The PDK used here is IHP SG13G2 with a modified .lib file: the timing, capacitance and power values were changed, while the .lef, .gds and wire RC files are unchanged. All results below are for the modified .lib, and differ from what the original PDK gives.

## config.mk

```make
export PLATFORM = ihp-sg13g2
export DESIGN_NAME = writeback_arbiter_flat
export DESIGN_NICKNAME = d
export VERILOG_FILES = /design/src/rtl/writeback_arbiter_if.sv /design/src/rtl/writeback_arbiter.sv /design/src/flat_wrapper.sv
export SDC_FILE = /design/constraint.sdc
export NUM_CORES = 1
export LEC_CHECK = 0
export BUFFER_PORTS_ARGS = -buffer_cell sg13g2_buf_2
export CAP_MARGIN = 20
export CORE_MARGIN = 35
export CORE_UTILIZATION = 35
export CTS_BUF_LIST = sg13g2_buf_16
export DETAILED_ROUTE_END_ITERATION = 8
export GPL_TIMING_DRIVEN = 0
export LIB_FILES = /design/modified/sg13g2_stdcell_typ_1p20V_25C.lib
export SLEW_MARGIN = 0
export SYNTH_ARGS = -nofsm -noshare
export SYNTH_HDL_FRONTEND = slang
export SYNTH_SLANG_ARGS = --single-unit
```

## constraint.sdc

```tcl
create_clock -name clock -period 3.6 [get_ports clock]
set_clock_uncertainty 0.2 [all_clocks]
set_input_delay 0.72 -clock clock [delete_from_list [all_inputs] [get_ports clock]]
set_output_delay 0.72 -clock clock [all_outputs]
set_load 0.01 [all_outputs]
```

## src/rtl/writeback_arbiter_if.sv

```systemverilog
// Request, register-file write and bypass-lookup bundle of the writeback arbiter.
// master drives requests and lookups; slave is the arbiter.
interface writeback_arbiter_if #(
  parameter int DEPTH  = 4,
  parameter int DATA_W = 32,
  parameter int ADDR_W = 5
);
  localparam int CW = $clog2(DEPTH) + 1;

  logic              alu_valid;
  logic              alu_ready;
  logic [ADDR_W-1:0] alu_reg;
  logic [DATA_W-1:0] alu_data;
  logic              mem_valid;
  logic              mem_ready;
  logic [ADDR_W-1:0] mem_reg;
  logic [DATA_W-1:0] mem_data;
  logic              wr_en;
  logic [ADDR_W-1:0] wr_reg;
  logic [DATA_W-1:0] wr_data;
  logic [ADDR_W-1:0] look_reg;
  logic              look_hit;
  logic [DATA_W-1:0] look_data;
  logic [CW-1:0]     pending;
  logic              idle;

  modport master (
    output alu_valid, alu_reg, alu_data, mem_valid, mem_reg, mem_data, look_reg,
    input  alu_ready, mem_ready, wr_en, wr_reg, wr_data, look_hit, look_data, pending, idle
  );

  modport slave (
    input  alu_valid, alu_reg, alu_data, mem_valid, mem_reg, mem_data, look_reg,
    output alu_ready, mem_ready, wr_en, wr_reg, wr_data, look_hit, look_data, pending, idle
  );
endinterface

```

## src/rtl/writeback_arbiter.sv

```systemverilog
// Merges ALU and load writebacks into one register-file write port through an in-order queue; 2-edge latency,
// ready from free slots (mem first, stalls when full); optional tail coalescing under WB_COALESCE_EN.
module writeback_arbiter #(
  parameter int DEPTH  = 4,
  parameter int DATA_W = 32,
  parameter int ADDR_W = 5
) (
  input logic               clock,
  input logic               reset,
  writeback_arbiter_if.slave bus
);
  localparam int PW = $clog2(DEPTH);
  localparam int CW = PW + 1;

  logic [ADDR_W-1:0] q_reg  [DEPTH];
  logic [DATA_W-1:0] q_data [DEPTH];

  logic [PW-1:0]     head, tail, last, alu_slot, idx;
  logic [CW-1:0]     count, count_nxt, free;
  logic              mem_push, alu_push, mem_co, alu_co, mem_enq, alu_enq, pop;
  logic              hit;
  logic [DATA_W-1:0] hit_data;

  assign free = CW'(DEPTH) - count;
  assign last = tail - PW'(1);

  // A register-0 load never takes a slot, so it does not block the ALU at free==1.
  assign bus.mem_ready = !reset && (free != '0);
  assign bus.alu_ready = !reset && ((free >= CW'(2)) ||
                                    ((free == CW'(1)) && !(bus.mem_valid && (bus.mem_reg != '0))));

  assign mem_push = bus.mem_valid && bus.mem_ready && (bus.mem_reg != '0);
  assign alu_push = bus.alu_valid && bus.alu_ready && (bus.alu_reg != '0);

`ifdef WB_COALESCE_EN
  // count>=2 keeps the tail entry clear of the entry being drained this edge.
  assign mem_co = mem_push && (count >= CW'(2)) && (bus.mem_reg == q_reg[last]);
  assign alu_co = alu_push && (count >= CW'(2)) &&
                  (bus.alu_reg == (mem_enq ? bus.mem_reg : q_reg[last]));
`else
  assign mem_co = 1'b0;
  assign alu_co = 1'b0;
`endif

  assign mem_enq  = mem_push && !mem_co;
  assign alu_enq  = alu_push && !alu_co;
  assign alu_slot = alu_co ? (mem_enq ? tail : last) : (mem_enq ? tail + PW'(1) : tail);
  assign pop      = (count != '0);
  assign count_nxt = count + CW'(mem_enq) + CW'(alu_enq) - CW'(pop);

  always_ff @(posedge clock) begin
    if (reset) begin
      count       <= '0;
      head        <= '0;
      tail        <= '0;
      bus.wr_en   <= 1'b0;
      bus.wr_reg  <= '0;
      bus.wr_data <= '0;
    end else begin
      count     <= count_nxt;
      head      <= head + PW'(pop);
      tail      <= tail + PW'(mem_enq) + PW'(alu_enq);
      bus.wr_en <= pop;
      if (pop) begin
        bus.wr_reg  <= q_reg[head];
        bus.wr_data <= q_data[head];
      end
    end
  end

  // Entry storage is not reset; count alone decides visibility.
  always_ff @(posedge clock) begin
    if (mem_enq) begin
      q_reg[tail]  <= bus.mem_reg;
      q_data[tail] <= bus.mem_data;
    end else if (mem_co) begin
      q_data[last] <= bus.mem_data;
    end
    if (alu_push) begin
      q_reg[alu_slot]  <= bus.alu_reg;
      q_data[alu_slot] <= bus.alu_data;
    end
  end

  // Walk oldest to youngest so the youngest match wins; the output register is the oldest candidate.
  always_comb begin
    hit      = bus.wr_en && (bus.wr_reg == bus.look_reg);
    hit_data = hit ? bus.wr_data : '0;
    idx      = '0;
    for (int i = 0; i < DEPTH; i++) begin
      idx = head + PW'(i);
      if ((CW'(i) < count) && (q_reg[idx] == bus.look_reg)) begin
        hit      = 1'b1;
        hit_data = q_data[idx];
      end
    end
    if (bus.look_reg == '0) begin
      hit      = 1'b0;
      hit_data = '0;
    end
  end

  assign bus.look_hit  = hit;
  assign bus.look_data = hit_data;
  assign bus.pending   = count;
  assign bus.idle      = (count == '0) && !bus.wr_en;
endmodule

```

## src/flat_wrapper.sv

```systemverilog
// flat-port wrapper written by rule: the top's interface ports become plain ports
module writeback_arbiter_flat 
#(
  parameter int DEPTH  = 4,
  parameter int DATA_W = 32,
  parameter int ADDR_W = 5
)
  (clock, reset, bus_alu_valid, bus_alu_reg, bus_alu_data, bus_mem_valid, bus_mem_reg, bus_mem_data, bus_look_reg, bus_alu_ready, bus_mem_ready, bus_wr_en, bus_wr_reg, bus_wr_data, bus_look_hit, bus_look_data, bus_pending, bus_idle);
  writeback_arbiter_if #(.DEPTH(DEPTH), .DATA_W(DATA_W), .ADDR_W(ADDR_W)) bus_i ();
  input logic clock;
  input logic reset;
  input wire logic [$bits(bus_i.alu_valid)-1:0] bus_alu_valid;
  input wire logic [$bits(bus_i.alu_reg)-1:0] bus_alu_reg;
  input wire logic [$bits(bus_i.alu_data)-1:0] bus_alu_data;
  input wire logic [$bits(bus_i.mem_valid)-1:0] bus_mem_valid;
  input wire logic [$bits(bus_i.mem_reg)-1:0] bus_mem_reg;
  input wire logic [$bits(bus_i.mem_data)-1:0] bus_mem_data;
  input wire logic [$bits(bus_i.look_reg)-1:0] bus_look_reg;
  output wire logic [$bits(bus_i.alu_ready)-1:0] bus_alu_ready;
  output wire logic [$bits(bus_i.mem_ready)-1:0] bus_mem_ready;
  output wire logic [$bits(bus_i.wr_en)-1:0] bus_wr_en;
  output wire logic [$bits(bus_i.wr_reg)-1:0] bus_wr_reg;
  output wire logic [$bits(bus_i.wr_data)-1:0] bus_wr_data;
  output wire logic [$bits(bus_i.look_hit)-1:0] bus_look_hit;
  output wire logic [$bits(bus_i.look_data)-1:0] bus_look_data;
  output wire logic [$bits(bus_i.pending)-1:0] bus_pending;
  output wire logic [$bits(bus_i.idle)-1:0] bus_idle;
  assign bus_i.alu_valid = bus_alu_valid;
  assign bus_i.alu_reg = bus_alu_reg;
  assign bus_i.alu_data = bus_alu_data;
  assign bus_i.mem_valid = bus_mem_valid;
  assign bus_i.mem_reg = bus_mem_reg;
  assign bus_i.mem_data = bus_mem_data;
  assign bus_i.look_reg = bus_look_reg;
  assign bus_alu_ready = bus_i.alu_ready;
  assign bus_mem_ready = bus_i.mem_ready;
  assign bus_wr_en = bus_i.wr_en;
  assign bus_wr_reg = bus_i.wr_reg;
  assign bus_wr_data = bus_i.wr_data;
  assign bus_look_hit = bus_i.look_hit;
  assign bus_look_data = bus_i.look_data;
  assign bus_pending = bus_i.pending;
  assign bus_idle = bus_i.idle;
  writeback_arbiter #(.DEPTH(DEPTH), .DATA_W(DATA_W), .ADDR_W(ADDR_W)) u_core (.clock(clock), .reset(reset), .bus(bus_i));
endmodule
```

## ihp-sg13g2_excerpts/config.mk

```make
# Some lines of ihp-sg13g2/config.mk
# The design's config.mk overrides what is set with ?=.
export DONT_USE_CELLS += \
sg13g2_lgcp_1 \
sg13g2_sighold \
sg13g2_slgcp_1 \
sg13g2_dfrbp_2
export IO_PLACER_V ?= Metal2
export IO_PLACER_H ?= Metal3
export MIN_ROUTING_LAYER    ?= Metal2
export MAX_ROUTING_LAYER    ?= Metal5
```

## ihp-sg13g2_excerpts/tech.lef

```lef
# Some lines of ihp-sg13g2/lef/sg13g2_tech.lef
LAYER Metal2
  TYPE ROUTING ;
  DIRECTION VERTICAL ;
  PITCH 0.48 ;
  WIDTH 0.20 ;
END Metal2
LAYER Metal3
  TYPE ROUTING ;
  DIRECTION HORIZONTAL ;
  PITCH 0.42 ;
  WIDTH 0.20 ;
END Metal3
LAYER Metal4
  TYPE ROUTING ;
  DIRECTION VERTICAL ;
  PITCH 0.48 ;
  WIDTH 0.20 ;
END Metal4
LAYER Metal5
  TYPE ROUTING ;
  DIRECTION HORIZONTAL ;
  PITCH 0.42 ;
  WIDTH 0.20 ;
END Metal5
# Some lines of ihp-sg13g2/lef/sg13g2_stdcell.lef
SITE CoreSite
  CLASS CORE ;
  SIZE 0.48 BY 3.78 ;
END CoreSite
```

## ihp-sg13g2_excerpts/setRC.tcl

```tcl
# Some lines of ihp-sg13g2/setRC.tcl
# kohm/um and pF/um, for estimates until the routed wires are extracted.
set_layer_rc -layer Metal2 -resistance 2.53519E-03 -capacitance 1.69121E-04
set_layer_rc -layer Metal3 -resistance 1.54329E-03 -capacitance 1.82832E-04
set_layer_rc -layer Metal4 -resistance 6.31424E-04 -capacitance 1.66454E-04
set_layer_rc -layer Metal5 -resistance 6.84051E-04 -capacitance 8.57431E-05
set_wire_rc -signal -resistance 2.07259E-03 -capacitance 1.73072E-04
set_wire_rc -clock -resistance 2.48603E-03 -capacitance 1.44812E-04
```

## ihp-sg13g2_excerpts/modified/cells.lib

```liberty
/* Modified .lib (not the original IHP SG13G2 values) */
/* Excerpt of the modified library that the flow read. It holds, for a selection of cell families,
   the type with the most instances after synthesis of the first run. Some cells of the worst setup
   path after layout of the first run are included. Some of that path's arcs have their delay table,
   with only the index points near the path's slews and loads. Where several tables fit an arc's
   edges, the slowest sets its delay; tables that set no delay on this path are left out. The other
   tables are samples, cut to their first index points. Everything else is left out. */
/* /design/modified/sg13g2_stdcell_typ_1p20V_25C.lib (modified) */
library (sg13g2_stdcell_typ_1p20V_25C) {
  delay_model : table_lookup;
  capacitive_load_unit (1,pf);
  leakage_power_unit : "1pW";
  time_unit : "1ns";
  voltage_unit : "1V";
  nom_voltage : 1.2;
  power_lut_template (POWER_7x7ds1) {
    variable_1 : input_transition_time;
    variable_2 : total_output_net_capacitance;
  }
  lu_table_template (TIMING_DELAY_7x7ds1) {
    variable_1 : input_net_transition;
    variable_2 : total_output_net_capacitance;
  }
  power_lut_template (passive_POWER_7x1ds1) {
    variable_1 : input_transition_time;
  }
  cell (sg13g2_a21oi_1) {
    area : 9.072;
    pin (Y) {
      direction : "output";
      function : "!((A1*A2)+B1)";
      timing () {
        related_pin : "A2";
        timing_sense : negative_unate;
        timing_type : combinational;
        cell_rise (TIMING_DELAY_7x7ds1) {
          index_1 ("0.0186, 0.0966, 0.174");
          index_2 ("0.001, 0.0234");
          values ( \
            "0.0609895, 0.206961", \
            "0.0922682, 0.243797", \
            "0.111151, 0.274698" \
          );
        }
      }
    }
    pin (A1) {
      direction : "input";
      capacitance : 0.00244128;
    }
    pin (A2) {
      direction : "input";
      capacitance : 0.00247009;
    }
    pin (B1) {
      direction : "input";
      capacitance : 0.00233141;
    }
  }
  cell (sg13g2_a22oi_1) {
    area : 10.8486;
    cell_leakage_power : 90.2623;
    pin (Y) {
      direction : "output";
      function : "!((A1*A2)+(B1*B2))";
    }
    pin (A1) {
      direction : "input";
      capacitance : 0.00251392;
    }
    pin (A2) {
      direction : "input";
      capacitance : 0.00250751;
    }
    pin (B1) {
      direction : "input";
      capacitance : 0.00246067;
    }
    pin (B2) {
      direction : "input";
      capacitance : 0.00244247;
    }
  }
  cell (sg13g2_and2_1) {
    area : 9.072;
    cell_leakage_power : 96.327;
    pin (X) {
      direction : "output";
      function : "(A*B)";
      timing () {
        related_pin : "A";
        timing_sense : positive_unate;
        timing_type : combinational;
        cell_rise (TIMING_DELAY_7x7ds1) {
          index_1 ("0.0186, 0.0966, 0.174");
          index_2 ("0.001, 0.0234, 0.039");
          values ( \
            "0.08022, 0.163449, 0.21633", \
            "0.11917, 0.203576, 0.256365", \
            "0.144729, 0.230136, 0.283198" \
          );
        }
      }
    }
    pin (A) {
      direction : "input";
      capacitance : 0.00266969;
    }
    pin (B) {
      direction : "input";
      capacitance : 0.00266293;
    }
  }
  cell (sg13g2_buf_1) {
    area : 7.2576;
    cell_leakage_power : 88.2536;
    pin (X) {
      direction : "output";
      function : "A";
    }
    pin (A) {
      direction : "input";
      capacitance : 0.00228602;
    }
  }
  cell (sg13g2_buf_16) {
    area : 45.36;
    pin (X) {
      direction : "output";
      function : "A";
      timing () {
        related_pin : "A";
        timing_sense : positive_unate;
        timing_type : combinational;
        cell_fall (TIMING_DELAY_7x7ds1) {
          index_1 ("0.0186, 0.0966");
          index_2 ("0.001, 0.3744");
          values ( \
            "0.0517608, 0.106239", \
            "0.0821287, 0.137668" \
          );
        }
      }
    }
    pin (A) {
      direction : "input";
      capacitance : 0.0172204;
    }
  }
  cell (sg13g2_buf_4) {
    area : 14.5152;
    pin (X) {
      direction : "output";
      function : "A";
      timing () {
        related_pin : "A";
        timing_sense : positive_unate;
        timing_type : combinational;
        cell_fall (TIMING_DELAY_7x7ds1) {
          index_1 ("0.0186, 0.0966");
          index_2 ("0.001, 0.0936, 0.156");
          values ( \
            "0.0512046, 0.10385, 0.132888", \
            "0.081873, 0.135345, 0.164512" \
          );
        }
      }
    }
    pin (A) {
      direction : "input";
      capacitance : 0.00373917;
    }
  }
  cell (sg13g2_dfrbpq_1) {
    area : 48.9888;
    cell_leakage_power : 418.623;
    pin (Q) {
      direction : "output";
      function : "IQ";
      timing () {
        related_pin : "CLK";
        timing_sense : non_unate;
        timing_type : rising_edge;
        cell_fall (TIMING_DELAY_7x7ds1) {
          index_1 ("0.0186, 0.0966, 0.174");
          index_2 ("0.001, 0.0234");
          values ( \
            "0.132685, 0.179841", \
            "0.165029, 0.212294", \
            "0.186772, 0.234012" \
          );
        }
      }
    }
    pin (CLK) {
      direction : "input";
      capacitance : 0.00238192;
      internal_power () {
        rise_power (passive_POWER_7x1ds1) {
          index_1 ("0.0186, 0.0966");
          values ( \
            "0.0123724, 0.0119398" \
          );
        }
      }
    }
    pin (D) {
      direction : "input";
      capacitance : 0.00122087;
    }
    pin (RESET_B) {
      direction : "input";
      capacitance : 0.00437453;
    }
    ff (IQ,IQN) {
      clear : "RESET_B'";
      clocked_on : "CLK";
      next_state : "D";
    }
  }
  cell (sg13g2_inv_1) {
    area : 5.4432;
    cell_leakage_power : 69.9336;
    pin (Y) {
      direction : "output";
      function : "!(A)";
      timing () {
        related_pin : "A";
        timing_sense : negative_unate;
        timing_type : combinational;
        cell_rise (TIMING_DELAY_7x7ds1) {
          index_1 ("0.0186, 0.0966, 0.174");
          index_2 ("0.001, 0.0234, 0.039");
          values ( \
            "0.0180969, 0.0747093, 0.112761", \
            "0.0350534, 0.112094, 0.151661", \
            "0.0435242, 0.141706, 0.185889" \
          );
        }
      }
    }
    pin (A) {
      direction : "input";
      capacitance : 0.00289612;
    }
  }
  cell (sg13g2_mux2_1) {
    area : 18.144;
    cell_leakage_power : 229.095;
    pin (X) {
      direction : "output";
      function : "(!S*A0)+(S*A1)";
      internal_power () {
        related_pin : "S";
        rise_power (POWER_7x7ds1) {
          index_1 ("0.0186, 0.0966, 0.174");
          index_2 ("0.001, 0.0234");
          values ( \
            "0.0100752, 0.0104977", \
            "0.00997383, 0.0103749", \
            "0.0099392, 0.0102617" \
          );
        }
      }
    }
    pin (A0) {
      direction : "input";
      capacitance : 0.00222444;
    }
    pin (A1) {
      direction : "input";
      capacitance : 0.00230769;
    }
    pin (S) {
      direction : "input";
      capacitance : 0.00404025;
    }
  }
  cell (sg13g2_mux4_1) {
    area : 38.1024;
    pin (X) {
      direction : "output";
      function : "(A0*(!S0*!S1))+(A1*(S0*!S1))+(A2*(!S0*S1))+(A3*(S0*S1))";
      timing () {
        related_pin : "S0";
        timing_sense : negative_unate;
        timing_type : combinational;
        when : "(A2 * !A3 * S1)";
        cell_rise (TIMING_DELAY_7x7ds1) {
          index_1 ("0.0186, 0.0966, 0.174");
          index_2 ("0.001, 0.0234");
          values ( \
            "0.207419, 0.302554", \
            "0.251434, 0.346954", \
            "0.28112, 0.376152" \
          );
        }
      }
    }
    pin (A0) {
      direction : "input";
      capacitance : 0.00222592;
    }
    pin (A1) {
      direction : "input";
      capacitance : 0.00220779;
    }
    pin (A2) {
      direction : "input";
      capacitance : 0.00222484;
    }
    pin (A3) {
      direction : "input";
      capacitance : 0.00227425;
    }
    pin (S0) {
      direction : "input";
      capacitance : 0.00659902;
    }
    pin (S1) {
      direction : "input";
      capacitance : 0.00401444;
    }
  }
  cell (sg13g2_nand2_1) {
    area : 7.2576;
    cell_leakage_power : 60.9342;
    pin (Y) {
      direction : "output";
      function : "!(A*B)";
      timing () {
        related_pin : "A";
        timing_sense : negative_unate;
        timing_type : combinational;
        cell_fall (TIMING_DELAY_7x7ds1) {
          index_1 ("0.0186, 0.0966");
          index_2 ("0.001, 0.0234, 0.039");
          values ( \
            "0.021406, 0.0881408, 0.133397", \
            "0.0375812, 0.117575, 0.163426" \
          );
        }
      }
    }
    pin (A) {
      direction : "input";
      capacitance : 0.00320338;
    }
    pin (B) {
      direction : "input";
      capacitance : 0.00330571;
    }
  }
  cell (sg13g2_nor2_1) {
    area : 7.2576;
    cell_leakage_power : 98.679;
    pin (Y) {
      direction : "output";
      function : "!(A+B)";
      timing () {
        related_pin : "A";
        timing_sense : negative_unate;
        timing_type : combinational;
        cell_rise (TIMING_DELAY_7x7ds1) {
          index_1 ("0.0186, 0.0966, 0.174");
          index_2 ("0.001, 0.0234, 0.039");
          values ( \
            "0.0335583, 0.138334, 0.210157", \
            "0.0524885, 0.163232, 0.235297", \
            "0.0627744, 0.184957, 0.257941" \
          );
        }
      }
    }
    pin (A) {
      direction : "input";
      capacitance : 0.0031319;
    }
    pin (B) {
      direction : "input";
      capacitance : 0.00300663;
    }
  }
  cell (sg13g2_o21ai_1) {
    area : 9.072;
    cell_leakage_power : 78.5168;
    pin (Y) {
      direction : "output";
      function : "!((A1+A2)*B1)";
      timing () {
        related_pin : "A1";
        timing_sense : negative_unate;
        timing_type : combinational;
        cell_rise (TIMING_DELAY_7x7ds1) {
          index_1 ("0.0186, 0.0966");
          index_2 ("0.001, 0.0234");
          values ( \
            "0.0608258, 0.203501", \
            "0.086767, 0.232989" \
          );
        }
      }
      internal_power () {
        related_pin : "B1";
        rise_power (POWER_7x7ds1) {
          index_1 ("0.0186, 0.0966");
          index_2 ("0.001, 0.0234");
          values ( \
            "0.00170888, 0.00222709", \
            "0.00155412, 0.00198893" \
          );
        }
      }
    }
    pin (A1) {
      direction : "input";
      capacitance : 0.00374242;
    }
    pin (A2) {
      direction : "input";
      capacitance : 0.00370807;
    }
    pin (B1) {
      direction : "input";
      capacitance : 0.00356269;
    }
  }
  cell (sg13g2_or2_1) {
    area : 9.072;
    cell_leakage_power : 105.703;
    pin (X) {
      direction : "output";
      function : "(A+B)";
      timing () {
        related_pin : "A";
        timing_sense : positive_unate;
        timing_type : combinational;
        cell_rise (TIMING_DELAY_7x7ds1) {
          index_1 ("0.0186, 0.0966");
          index_2 ("0.001, 0.0234, 0.039");
          values ( \
            "0.0732767, 0.159043, 0.215506", \
            "0.12159, 0.208036, 0.264568" \
          );
        }
      }
    }
    pin (A) {
      direction : "input";
      capacitance : 0.00182687;
    }
    pin (B) {
      direction : "input";
      capacitance : 0.00169987;
    }
  }
  cell (sg13g2_tiehi) {
    area : 7.2576;
    cell_leakage_power : 63.8727;
    pin (L_HI) {
      direction : "output";
      function : "1";
    }
  }
  cell (sg13g2_xor2_1) {
    area : 14.5152;
    cell_leakage_power : 123.827;
    pin (X) {
      direction : "output";
      function : "(A^B)";
      timing () {
        related_pin : "A";
        timing_sense : non_unate;
        timing_type : combinational;
        cell_rise (TIMING_DELAY_7x7ds1) {
          index_1 ("0.0186, 0.0966");
          index_2 ("0.001, 0.0234");
          values ( \
            "0.073995, 0.24024", \
            "0.110048, 0.281946" \
          );
        }
      }
    }
    pin (A) {
      direction : "input";
      capacitance : 0.00637725;
    }
    pin (B) {
      direction : "input";
      capacitance : 0.00570053;
    }
  }
}
```

The following results are with the modified .lib, not the original.
# The excerpt's cells in the synthesized netlist of the first run

Instances and area:

| cell             | number | area (µm²) |
|---|---|---|
| dfrbpq_1         | 193    | 9454.8 |
| mux2_1           | 166    | 3011.9 |
| o21ai_1          | 144    | 1306.4 |
| nor2_1           | 126    | 914.5 |
| nand2_1          | 111    | 805.6 |
| inv_1            | 90     | 489.9 |
| a22oi_1          | 81     | 878.7 |
| buf_1            | 78     | 566.1 |
| mux4_1           | 77     | 2933.9 |
| a21oi_1          | 46     | 417.3 |
| buf_4            | 26     | 377.4 |
| xor2_1           | 19     | 275.8 |
| or2_1            | 8      | 72.6 |
| buf_16           | 5      | 226.8 |
| and2_1           | 4      | 36.3 |
| tiehi            | 1      | 7.3 |
| other types (19) | 247    | 2966.5 |
| all cells        | 1422   | 24741.7 |

# Worst setup path after layout of the first run, arc by arc

Extracted parasitics: loads include the wires, and delays are computed at the effective capacitance, not at the whole load.

Path kind: flip-flop to flip-flop
Clock arrival at the launching flip-flop: 0.2383 ns

Arcs:

| cell            | pins     | transitions  | wire delay to the input (ns) | input transition (ns) | fanout | output load (pF) | cell delay (ns) |
|---|---|---|---|---|---|---|---|
| dfrbpq_1        | CLK -> Q | rise -> fall | 0.0000                       | 0.0186                | 1      | 0.0178           | 0.1680 |
| buf_16          | A -> X   | fall -> fall | 0.0002                       | 0.0538                | 6      | 0.0594           | 0.0737 |
| buf_16          | A -> X   | fall -> fall | 0.0014                       | 0.0226                | 3      | 0.0128           | 0.0550 |
| buf_4           | A -> X   | fall -> fall | 0.0000                       | 0.0152                | 8      | 0.0531           | 0.0788 |
| mux4_1          | S0 -> X  | fall -> rise | 0.0014                       | 0.0442                | 2      | 0.0208           | 0.3056 |
| buf_1           | A -> X   | rise -> rise | 0.0005                       | 0.1223                | 1      | 0.0034           | 0.0796 |
| buf_1           | A -> X   | rise -> rise | 0.0000                       | 0.0229                | 1      | 0.0056           | 0.0534 |
| buf_1           | A -> X   | rise -> rise | 0.0001                       | 0.0264                | 1      | 0.0102           | 0.0654 |
| buf_1           | A -> X   | rise -> rise | 0.0002                       | 0.0408                | 1      | 0.0036           | 0.0548 |
| buf_1           | A -> X   | rise -> rise | 0.0000                       | 0.0208                | 1      | 0.0035           | 0.0476 |
| buf_1           | A -> X   | rise -> rise | 0.0000                       | 0.0198                | 1      | 0.0048           | 0.0503 |
| buf_1           | A -> X   | rise -> rise | 0.0001                       | 0.0237                | 1      | 0.0068           | 0.0563 |
| [25 not listed] | --       | --           | --                           | --                    | --     | --               | -- |
| buf_1           | A -> X   | rise -> rise | 0.0000                       | 0.0241                | 1      | 0.0063           | 0.0554 |
| buf_1           | A -> X   | rise -> rise | 0.0001                       | 0.0285                | 1      | 0.0072           | 0.0591 |
| buf_1           | A -> X   | rise -> rise | 0.0001                       | 0.0314                | 1      | 0.0083           | 0.0628 |
| buf_1           | A -> X   | rise -> rise | 0.0001                       | 0.0351                | 1      | 0.0045           | 0.0549 |
| buf_1           | A -> X   | rise -> rise | 0.0001                       | 0.0232                | 1      | 0.0103           | 0.0648 |
| buf_1           | A -> X   | rise -> rise | 0.0002                       | 0.0414                | 1      | 0.0036           | 0.0549 |
| buf_1           | A -> X   | rise -> rise | 0.0000                       | 0.0207                | 1      | 0.0116           | 0.0669 |
| buf_1           | A -> X   | rise -> rise | 0.0002                       | 0.0454                | 1      | 0.0098           | 0.0713 |
| buf_1           | A -> X   | rise -> rise | 0.0002                       | 0.0402                | 1      | 0.0072           | 0.0631 |
| buf_1           | A -> X   | rise -> rise | 0.0001                       | 0.0316                | 1      | 0.0117           | 0.0709 |
| nand2_1         | A -> Y   | rise -> fall | 0.0002                       | 0.0458                | 1      | 0.0048           | 0.0392 |
| a21oi_1         | A2 -> Y  | fall -> rise | 0.0000                       | 0.0403                | 1      | 0.0021           | 0.0771 |

Data arrival time: 3.5967 ns
Required time: 3.5331 ns
Setup slack: -0.0636 ns

The following results are with the modified .lib, not the original.
==> reports/qor.yml, run 1 <==
yosys:
  ys_seq_area_share_pct: 38.21
  synth_area_per_cell_um2: 17.40
  synth-main-ff-cell: "dfrbpq_1"
  synth_area_leaders: "dfrbpq_1, mux2_1, mux4_1, o21ai_1, nor2_1"
  ys_ff_latch: 193
  postSynthCellCount: 1422
  synth_top_area_cell: "dfrbpq_1"
  synth_cell_types: 35
  synth_area_mm2: 0.02474
  synth_top_area_share_pct: 38.21
  yosysWarningCount: 1
clocking:
  cts.clk_slew.worst_paths_ns: 0.02
  root_buffer: "buf_16"
  cts_max_level: 5
  clk_latency_ns: 0.24
  cts_tree: "done"
  cts.sinks: 193
  clockBufferDepth: 3
  cts_buffers: 49
drt:
  via_count: 13460
  wire_per_inst_um: 39.28
  viasPerCell: 6.676
  drc_errors: 0
  drtAntennaViolNets: 0
  first_pass_iters: 4
  routed_wl_um: 79180
  drtIter0Drc: 1183
hold_path:
  holdCritPathClass: "flip-flop to flip-flop"
power:
  finalPower_mw: 9.443
  max-vdd-ir-drop_mv: 4.518
  power.density_mw_per_mm2: 301.6
  leakage_nw: 2719
floorplanning:
  die_height_um: 335.9
  num_rows: 69
  core_mm2: 0.06923
  io_pins: 160
  initial_utilization_pct: 35.74
  tap_cells: 0
  die_width_um: 335.9
  dieArea_mm2: 0.1128
timing:
  relSlewSlack_pct: 86.55
  setup_violations: 2
  drv_slew: 0
  hold_viol_final: 0
  post-route-period-util_pct: 101.8
  drv_fanout: 1
  worst_pin_slew_ns: 0.3373
  max_clock_freq_mhz: 273.0
  fin_crit_ns: 3.664
  layout_setup_ws_ns: -0.06364
placed_design:
  hpwl_um: 61270
  port_buffers: 153
  globalplace.congestion: 0.5235
  placed_area_mm2: 0.02835
  dp_slack_ns: -0.1714
finish:
  fillers: 4095
  final_nets: 2100
  finalInstanceArea_mm2: 0.03131
  multi_input_area_mm2: 0.01296
  largest_reg_flops: 128
  diodes: 0
  syn_to_final_growth_pct: 26.51
  seq_area_mm2: 0.009455
  drive_gt1_share_pct: 16.22
global_route:
  grt_pass1_vias: 12800
  grt_pass1_wl_um: 107500
  grtUsageTotal_pct: 8.579
  grt_overflow_total: 0
  grt_max_degree: 17
  antenna_found_initial: 0
worst_setup_path:
  cp_max_fo: 8
  cp.buffers_inverters: 45
  cpMaxStageDelayCell: "mux4_1"
  crit_top_cell: "buf_1"
  required_ns: 3.53
  cpPeakStageDelay_ns: 0.31
  cp.arrival_ns: 3.60
  cp-end-kind: "flip-flop"
  startpoint_type: "flip-flop"
  path_delay_family: "buffers and inverters"
  path_class: "flip-flop to flip-flop"
outcome:
  outcome: "complete, but fails checks"
  failed_checks: "max-fanout violations, negative setup slack"
job:
  cap_violations: 0
-- logic make-up (layout without fill, tap and decap cells) --
group	Yosys count	in the layout	share of synthesized area, %
flops	193	193	38.21
mux	243	243	24.03
xor+xnor	24	24	1.408
compound gates	315	315	13.07
buf+inv	251	653	9.431
other cells	1	193	0.02933
simple gates	395	395	13.82
-- layout by cell type, fill, tap and decap left out, types with 29 or more instances in the layout --
cell type,instances
buf_16,54
nand4_1,29
o21ai_1,144
mux2_1,166
nand2_1,111
dfrbpq_1,193
mux4_1,77
buf_2,209
a21oi_1,46
buf_1,249
tiehi,193
inv_1,91
a221oi_1,35
nor2_1,126
nand3b_1,32
nand2b_1,37
a22oi_1,81
buf_4,35
-- per-layer routing --
metal   vias up  wire length [µm]  track usage (%)
Metal5        -                78                0
Metal4        6              7242            1.044
Metal3      782             33500            13.38
Metal2     6328             38360            20.70
Metal1     6342                 -                -
-- where the power goes --
part | internal [mW] | switching (mW)
combinational | 1.26 | 1.20
sequential | 4.36 | 0.349
clock | 1.46 | 0.811
total | 7.08 | 2.36
-- cell usage after synthesis, types with 5 or more instances --
library cell,instances
buf_8,14
nand3b_1,32
dfrbpq_1,193
mux2_1,166
a21oi_2,5
nor3_1,16
buf_1,78
nor2_1,126
buf_16,5
inv_1,90
nand2_1,111
nor4_1,10
or2_1,8
nand2b_1,37
a22oi_1,81
a21oi_1,46
buf_4,26
o21ai_1,144
a221oi_1,35
mux4_1,77
nand4_1,29
buf_2,37
xnor2_1,5
nand3_1,7
xor2_1,19
-- final cells by class --
cell class | instances | share of cell area, %
tie | 193 | 4.474
sequential | 193 | 30.20
buffer | 160 | 5.865
clock buffer | 49 | 7.100
inverter | 91 | 1.588
timing repair buffer | 352 | 9.366
clock inverter | 1 | 0.01739
multi-input combinational | 977 | 41.39
-- final timing paths --
check	start	slack [ns]	cells after the start	end
max	u_core.head[0]$_SDFF_PP0_	-0.06	48	u_core.bus.wr_reg[2]$_SDFFE_PP0P_
min	u_core.bus.wr_data[2]$_SDFFE_PP0P_	0.06	2	u_core.bus.wr_data[2]$_SDFFE_PP0P_
max reg2reg	u_core.head[0]$_SDFF_PP0_	-0.06	48	u_core.bus.wr_reg[2]$_SDFFE_PP0P_
min reg2reg	u_core.bus.wr_data[2]$_SDFFE_PP0P_	0.06	2	u_core.bus.wr_data[2]$_SDFFE_PP0P_
-- stage by stage --
stage	cells	utilization [%]	hold WS, ns	TNS [ns]
2_1_floorplan	1614	-	0.05443	0
3_3_place_gp	1767	39.76	0.05150	0
3_5_place_dp	1880	40.94	0.05672	-2.158
4_1_cts	1933	44.26	0.06263	0
5_1_grt	2016	45.22	0.06971	-0.2307
6_report	2016	45.22	0.06208	-0.06969
-- worst reg2reg max path: cells and delay by family (launching register included) --
family | cells | stage delay [ns]
flops | 1 | 0.17
simple gates | 1 | 0.04
compound gates | 1 | 0.08
buf+inv | 45 | 2.80
mux | 1 | 0.31
-- repair_timing --
item | in CTS | in global routing
pin swaps | 6 | 8
endpoints found under the setup margin | 33 | 22
hold buffers | 0 | 0
gates resized for setup | 22 | 16
setup buffers | 3 | 83
Note: power is estimated with default switching activity, not from simulation.
==> inputs of run 2 (changes only) <==
--- a/config.mk
+++ b/config.mk
@@ -5,6 +5,7 @@
 export SDC_FILE = /design/constraint.sdc
 export NUM_CORES = 1
 export LEC_CHECK = 0
+export ABC_AREA = 1
 export BUFFER_PORTS_ARGS = -buffer_cell sg13g2_buf_2
 export CAP_MARGIN = 20
 export CORE_MARGIN = 35
The following results are with the modified .lib, not the original.
==> run 2 against run 1 <==
Synthesized area grew 18%. Total power is 39% higher. Largest cell class unchanged. Worst hold slack got worse by 0.030 ns. The flow finishes with violations (max-fanout violations).
==> reports/qor.yml, run 2 <==
outcome:
  outcome: "complete, but fails checks"
  failed_checks: "max-fanout violations"
finish:
  largest_reg_flops: 128
  fillers: 5371
  layout_common_cells: "nand2_1, o21ai_1, inv_1, nand3_1, buf_1"
  final_nets: 3268
  multi_input_area_mm2: 0.01555
  drive_gt1_share_pct: 12.19
  seq_area_mm2: 0.009455
  layout.cells.non_filler: 3184
  diodes: 0
  final_common_cell: "nand2_1"
  syn_to_final_growth_pct: 21.34
floorplanning:
  initial_utilization_pct: 35.72
  tap_cells: 0
  die_width_um: 358.9
  num_rows: 75
  dieArea_mm2: 0.1288
  io_pins: 160
  core_mm2: 0.08178
  die_height_um: 358.9
timing:
  drv_fanout: 1
  rsz0062_at_grt: "false"
  relSlewSlack_pct: 88.44
  drv_slew: 0
  hold_viol_final: 0
  post-route-period-util_pct: 83.66
  max_clock_freq_mhz: 332.0
  fin_tns_setup_ns: 0
  fin_crit_ns: 3.012
  worst_pin_slew_ns: 0.2898
  setup_violations: 0
yosys:
  synth_area_leaders: "dfrbpq_1, nand2_1, o21ai_1, nand3_1, inv_1"
  synth_cell_types: 27
  postSynthCellCount: 2620
  synth_compound_area_share_pct: 10.64
  muxShareOfSynthArea_pct: 0
  synth_comb_area_leader: "simple AND/OR/NAND/NOR gates"
  synthXorXnorAreaFrac_pct: 0.1987
  synth_top_area_cell: "dfrbpq_1"
  yosysWarningCount: 1
  ys_seq_area_share_pct: 32.36
  synth_area_per_cell_um2: 11.15
  ys_ff_latch: 193
  synth-simple-area-share_pct: 42.38
  synth_area_mm2: 0.02922
  synth.most_common_cell: "nand2_1"
  synthTopCellsByCount: "nand2_1, o21ai_1, inv_1"
  synth-main-ff-cell: "dfrbpq_1"
  synth_top_area_share_pct: 32.36
power:
  combPwrFrac_pct: 42.1
  swShare_pct: 39.06
  power.density_mw_per_mm2: 369.5
  clockPowerShare_pct: 17.1
  max-vdd-ir-drop_mv: 15.22
  seq_power_share_pct: 40.7
  leakage_nw: 3203
  p_sw_mw: 5.117
  p_int_mw: 7.980
worst_setup_path:
  cp_max_fo: 8
  startpoint_type: "input port"
  cp-startpoint: "bus_look_reg[3]"
  cp-end-kind: "primary output"
  required_ns: 2.68
  cp.arrival_ns: 2.09
  path_class: "input port to primary output"
  r2r-start: "u_core.bus.pending[0]$_SDFF_PP0_"
drt:
  routed_wl_um: 86790
  first_pass_iters: 5
  via_count: 17800
  wire_per_inst_um: 27.26
  drc_errors: 0
  drtAntennaViolNets: 0
  viasPerCell: 5.591
  drtIter0Drc: 1033
global_route:
  antenna_found_initial: 0
  grt_pass1_vias: 17710
  grt_max_degree: 17
  grt_overflow_total: 0
  grt_pass1_wl_um: 125000
  grtUsageTotal_pct: 8.685
clocking:
  cts_hold_buffers: 0
  cts.clk_slew.worst_paths_ns: 0.02
  ctsResizeCount: 0
  cts_setup_buffers: 0
  cts_buffers: 49
  clockBufferDepth: 3
  cts_tree: "done"
  clk_latency_ns: 0.24
  cts_max_level: 5
  root_buffer: "buf_16"
  cts.sinks: 193
placed_design:
  port_buffers: 153
  hpwl_um: 75200
  dp_cells: 3134
  globalplace.congestion: 0.5176
job:
  cap_violations: 0
hold_path:
  holdCritPathClass: "flip-flop to flip-flop"
  hp-start: "u_core.q_data[1][26]$_DFFE_PP_"
==> run 2: final cells by class <==
| type | count | area share, % |
|---|---|---|
| Multi-Input combinational cell | 1938 | 43.85 |
| Tie cell | 193 | 3.951 |
| Sequential cell | 193 | 26.67 |
| Clock buffer | 49 | 6.269 |
| Inverter | 296 | 4.683 |
| Clock inverter | 1 | 0.01535 |
| Timing Repair Buffer | 322 | 7.375 |
| Buffer | 192 | 7.185 |
==> run 2: layer usage <==
layer | global-route usage [%] | wire, µm
Metal2 | 18.56 | 37650
Metal3 | 16.09 | 44160
Metal4 | 0.2748 | 4938
Metal5 | 0 | 32
==> run 2: path summary, 6_finish.rpt <==
| check | to | slack (ns) | depth (start not counted) |
|---|---|---|---|
| worst max-delay path | bus_look_data[29] | 0.59 | 15 |
| worst min-delay path | u_core.q_data[1][26]$_DFFE_PP_ | 0.03 | 2 |
| worst max register to register | u_core.q_data[3][20]$_DFFE_PP_ | 1.68 | 15 |
| worst min register to register | u_core.q_data[1][26]$_DFFE_PP_ | 0.03 | 2 |
==> run 2: metrics by stage <==
stage | util [%] | worst slack [ns] | hold WS [ns] | total power, mW | cell area, µm²
floorplan | - | 1.243 | 0.01766 | 8.765 | 30610
global placement | 39.13 | 0.9591 | 0.02607 | 10.43 | 32000
detailed placement | 40.63 | 0.6104 | 0.02739 | 10.81 | 33230
CTS | 43.35 | 0.6017 | 0.03231 | 13.08 | 35450
global route | 43.35 | 0.4089 | 0.03992 | 13.96 | 35450
finish | 43.35 | 0.5881 | 0.03211 | 13.10 | 35450
==> run 2: cells by family (layout without fill, tap and decap cells) <==
logic type | Yosys count | after routing
AOI/OAI and AO/OA | 340 | 340
xor gates and xnor gates | 4 | 4
buffers and inverters | 488 | 860
DFF | 193 | 193
other | 1 | 193
and+or+nand+nor | 1594 | 1594
==> run 2: critical path, stage by stage <==
cell     delay [ns]
buf_1          0.11
inv_1          0.11
nand2_1        0.04
nand3_1        0.05
nor2_1         0.06
nor2b_2        0.16
buf_8          0.09
buf_1          0.21
buf_4          0.14
buf_1          0.13
nor2_1         0.05
nand2_1        0.03
nand2_1        0.06
inv_1          0.05
buf_2          0.07
==> run 2: power groups by stage <==
stage	registers, mW	logic (mW)	clock network [mW]
2_1_floorplan	5.14	3.63	0
3_3_place_gp	5.34	5.09	0
3_5_place_dp	5.36	5.44	0
4_1_cts	5.35	5.46	2.26
5_1_grt	5.44	6.17	2.36
6_report	5.34	5.52	2.25
==> inputs of run 3 (changes only) <==
==> constraint.sdc (replaced) <==
create_clock -name clock -period 2.8 [get_ports clock]
set_clock_uncertainty 0.2 [all_clocks]
set_input_delay 0.56 -clock clock [delete_from_list [all_inputs] [get_ports clock]]
set_output_delay 0.56 -clock clock [all_outputs]
set_load 0.01 [all_outputs]
The following results are with the modified .lib, not the original.
==> run 3 against run 2 <==
The flow still finishes with violations (max-fanout violations). Non-clock buffer count increased by 1. Critical path type is now flip-flop to primary output. Die area did not move. Largest power group unchanged. Via count about the same. Worst setup slack got worse by 0.40 ns. Routed wire length grew 0.11%. Critical endpoint is now bus_look_data[21]. Final cell count about the same. Final area increased by 0.13%. Sequential power is 28% higher. First-iteration DRC count is 9.1% higher. Clock power up 28%.
==> reports/qor.yml, run 3 (synthesis gave the netlist of run 2 again) <==
outcome:
  outcome: "complete, but fails checks"
  failed_checks: "max-fanout violations"
finish:
  diodes: 0
  utilization_pct: 43.41
  largest_reg_flops: 128
  drive_gt1_share_pct: 12.75
  fillers: 5377
  final_common_cell: "nand2_1"
  syn_to_final_growth_pct: 21.50
  final_nets: 3269
  layout_common_cells: "nand2_1, o21ai_1, inv_1, nand3_1, buf_2"
hold_path:
  holdPathEnd: "u_core.q_data[1][26]$_DFFE_PP_"
  holdCritPathClass: "flip-flop to flip-flop"
  whs_path_depth: 2
  hp-start: "u_core.q_data[1][26]$_DFFE_PP_"
drt:
  wl_metal2_um: 37680
  drtAntennaViolNets: 0
  wl_metal3_um: 44270
  drc_errors: 0
  viasPerCell: 5.585
  wl_metal4_um: 4913
  drtIter0Drc: 1127
  via_count: 17790
  wire_per_inst_um: 27.28
  routed_wl_um: 86880
  first_pass_iters: 5
timing:
  drv_slew: 0
  hold_viol_final: 0
  fin_crit_ns: 2.610
  worst_pin_slew_ns: 0.2946
  relSlewSlack_pct: 88.25
  post-route-period-util_pct: 93.20
  max_clock_freq_mhz: 383.2
  rsz0062_at_grt: "false"
  fin_tns_setup_ns: 0
  setup_violations: 0
  drv_fanout: 1
worst_setup_path:
  r2r-start: "u_core.bus.pending[1]$_SDFF_PP0_"
  path_class: "flip-flop to primary output"
  cp_max_fo: 8
  r2r-end: "u_core.q_data[3][24]$_DFFE_PP_"
  crit_top_cell: "buf_2"
  cp.buffers_inverters: 11
  cpMaxStageDelayCell: "buf_1"
  cp.arrival_ns: 1.85
  crit_chain: "buf_8, buf_4, buf_2, buf_4, buf_1, buf_2, buf_2, buf_1, buf_1, o21ai_1, nor2_1, nor2_1, nand2_1, nand2_1, inv_1, buf_2"
  startpoint_type: "flip-flop"
  reg2reg_slack_ns: 0.89
  required_ns: 2.04
  cpPeakStageDelay_ns: 0.17
  reg2reg_depth: 16
  cp-end-kind: "primary output"
  path_delay_family: "buffers and inverters"
job:
  cap_violations: 0
placed_design:
  port_buffers: 153
  globalplace.congestion: 0.5176
  hpwl_um: 75200
global_route:
  grtUsageTotal_pct: 8.688
  grt_pass1_vias: 17710
  grt_max_degree: 17
  grt_pass1_wl_um: 125000
  antenna_found_initial: 0
  grt_overflow_total: 0
floorplanning:
  io_pins: 160
  initial_utilization_pct: 35.72
  dieArea_mm2: 0.1288
  die_height_um: 358.9
  num_rows: 75
  tap_cells: 0
  core_mm2: 0.08178
  die_width_um: 358.9
clocking:
  cts.sinks: 193
  clk_latency_ns: 0.24
  root_buffer: "buf_16"
  clockBufferDepth: 3
  cts_max_level: 5
  cts_hold_buffers: 0
  cts_tree: "done"
  cts_buffers: 49
  cts.clk_slew.worst_paths_ns: 0.02
power:
  power.density_mw_per_mm2: 475.4
  max-vdd-ir-drop_mv: 15.54
  leakage_nw: 3200
==> run 3: what timing repair did <==
item                       CTS  global route
setup endpoints to repair   18            31
gates resized for setup      1            18
setup buffers                0             1
==> run 3: area by class of cell <==
cell class                      instances  area [µm²]  share of cell area [%]
Timing Repair Buffer                  323        2656                   7.483
Inverter                              296        1660                   4.677
Sequential cell                       193        9458                   26.64
Tie cell                              193        1401                   3.946
Clock buffer                           49        2223                   6.261
Clock inverter                          1       5.443                 0.01533
Buffer                                192        2547                   7.176
Multi-Input combinational cell       1938       15550                   43.80
==> run 3: worst max path at each step <==
stage / from / end / slack (ns) / depth (start not counted)
2_1_floorplan: bus_look_reg[3] / bus_look_data[22] / 0.76 / 13
3_3_place_gp: bus_look_reg[3] / bus_look_data[30] / 0.48 / 14
3_5_place_dp: bus_look_reg[4] / bus_look_data[29] / 0.13 / 16
4_1_cts: u_core.bus.pending[2]$_SDFF_PP0_ / bus_look_data[29] / 0.008 / 22
5_1_grt: u_core.head[0]$_SDFF_PP0_ / bus_look_data[1] / 0.003 / 18
6_report: u_core.head[1]$_SDFF_PP0_ / bus_look_data[21] / 0.19 / 16
==> run 3: per-stage QoR <==
stage	setup WS (ns)	hold slack (ns)	cells	cell area, µm²	total power [mW]
finish	0.1903	0.03224	3185	35500	16.88
global route	0.002898	0.03992	3185	35500	17.98
CTS	0.007877	0.03231	3184	35460	16.81
detailed placement	0.1304	0.02739	3134	33230	13.89
global placement	0.4791	0.02607	2965	32000	13.41
floorplan	0.7628	0.01766	2812	30610	11.27
==> run 3: worst reg2reg max path: cells and delay by family, from the launching register on <==
kind / cells / stage delay (ns)
buf+inv: 7 / 0.75
simple gates: 8 / 0.58
compound gates: 1 / 0.11
flops: 1 / 0.17
==> run 3: report_power, final <==
group          switching [mW]  total, mW  internal (mW)
Clock                    1.01       2.89           1.88
Combinational            4.87       7.12           2.25
Sequential              0.718       6.86           6.15
Total                    6.59       16.9           10.3
==> run 3: routing by layer <==
metal	vias up	part of all wire (%)	GRT usage, %
Metal5	-	0.018	0
Metal4	6	5.7	0.2748
Metal3	558	51	16.09
Metal2	8001	43	18.57
Metal1	9223	-	-
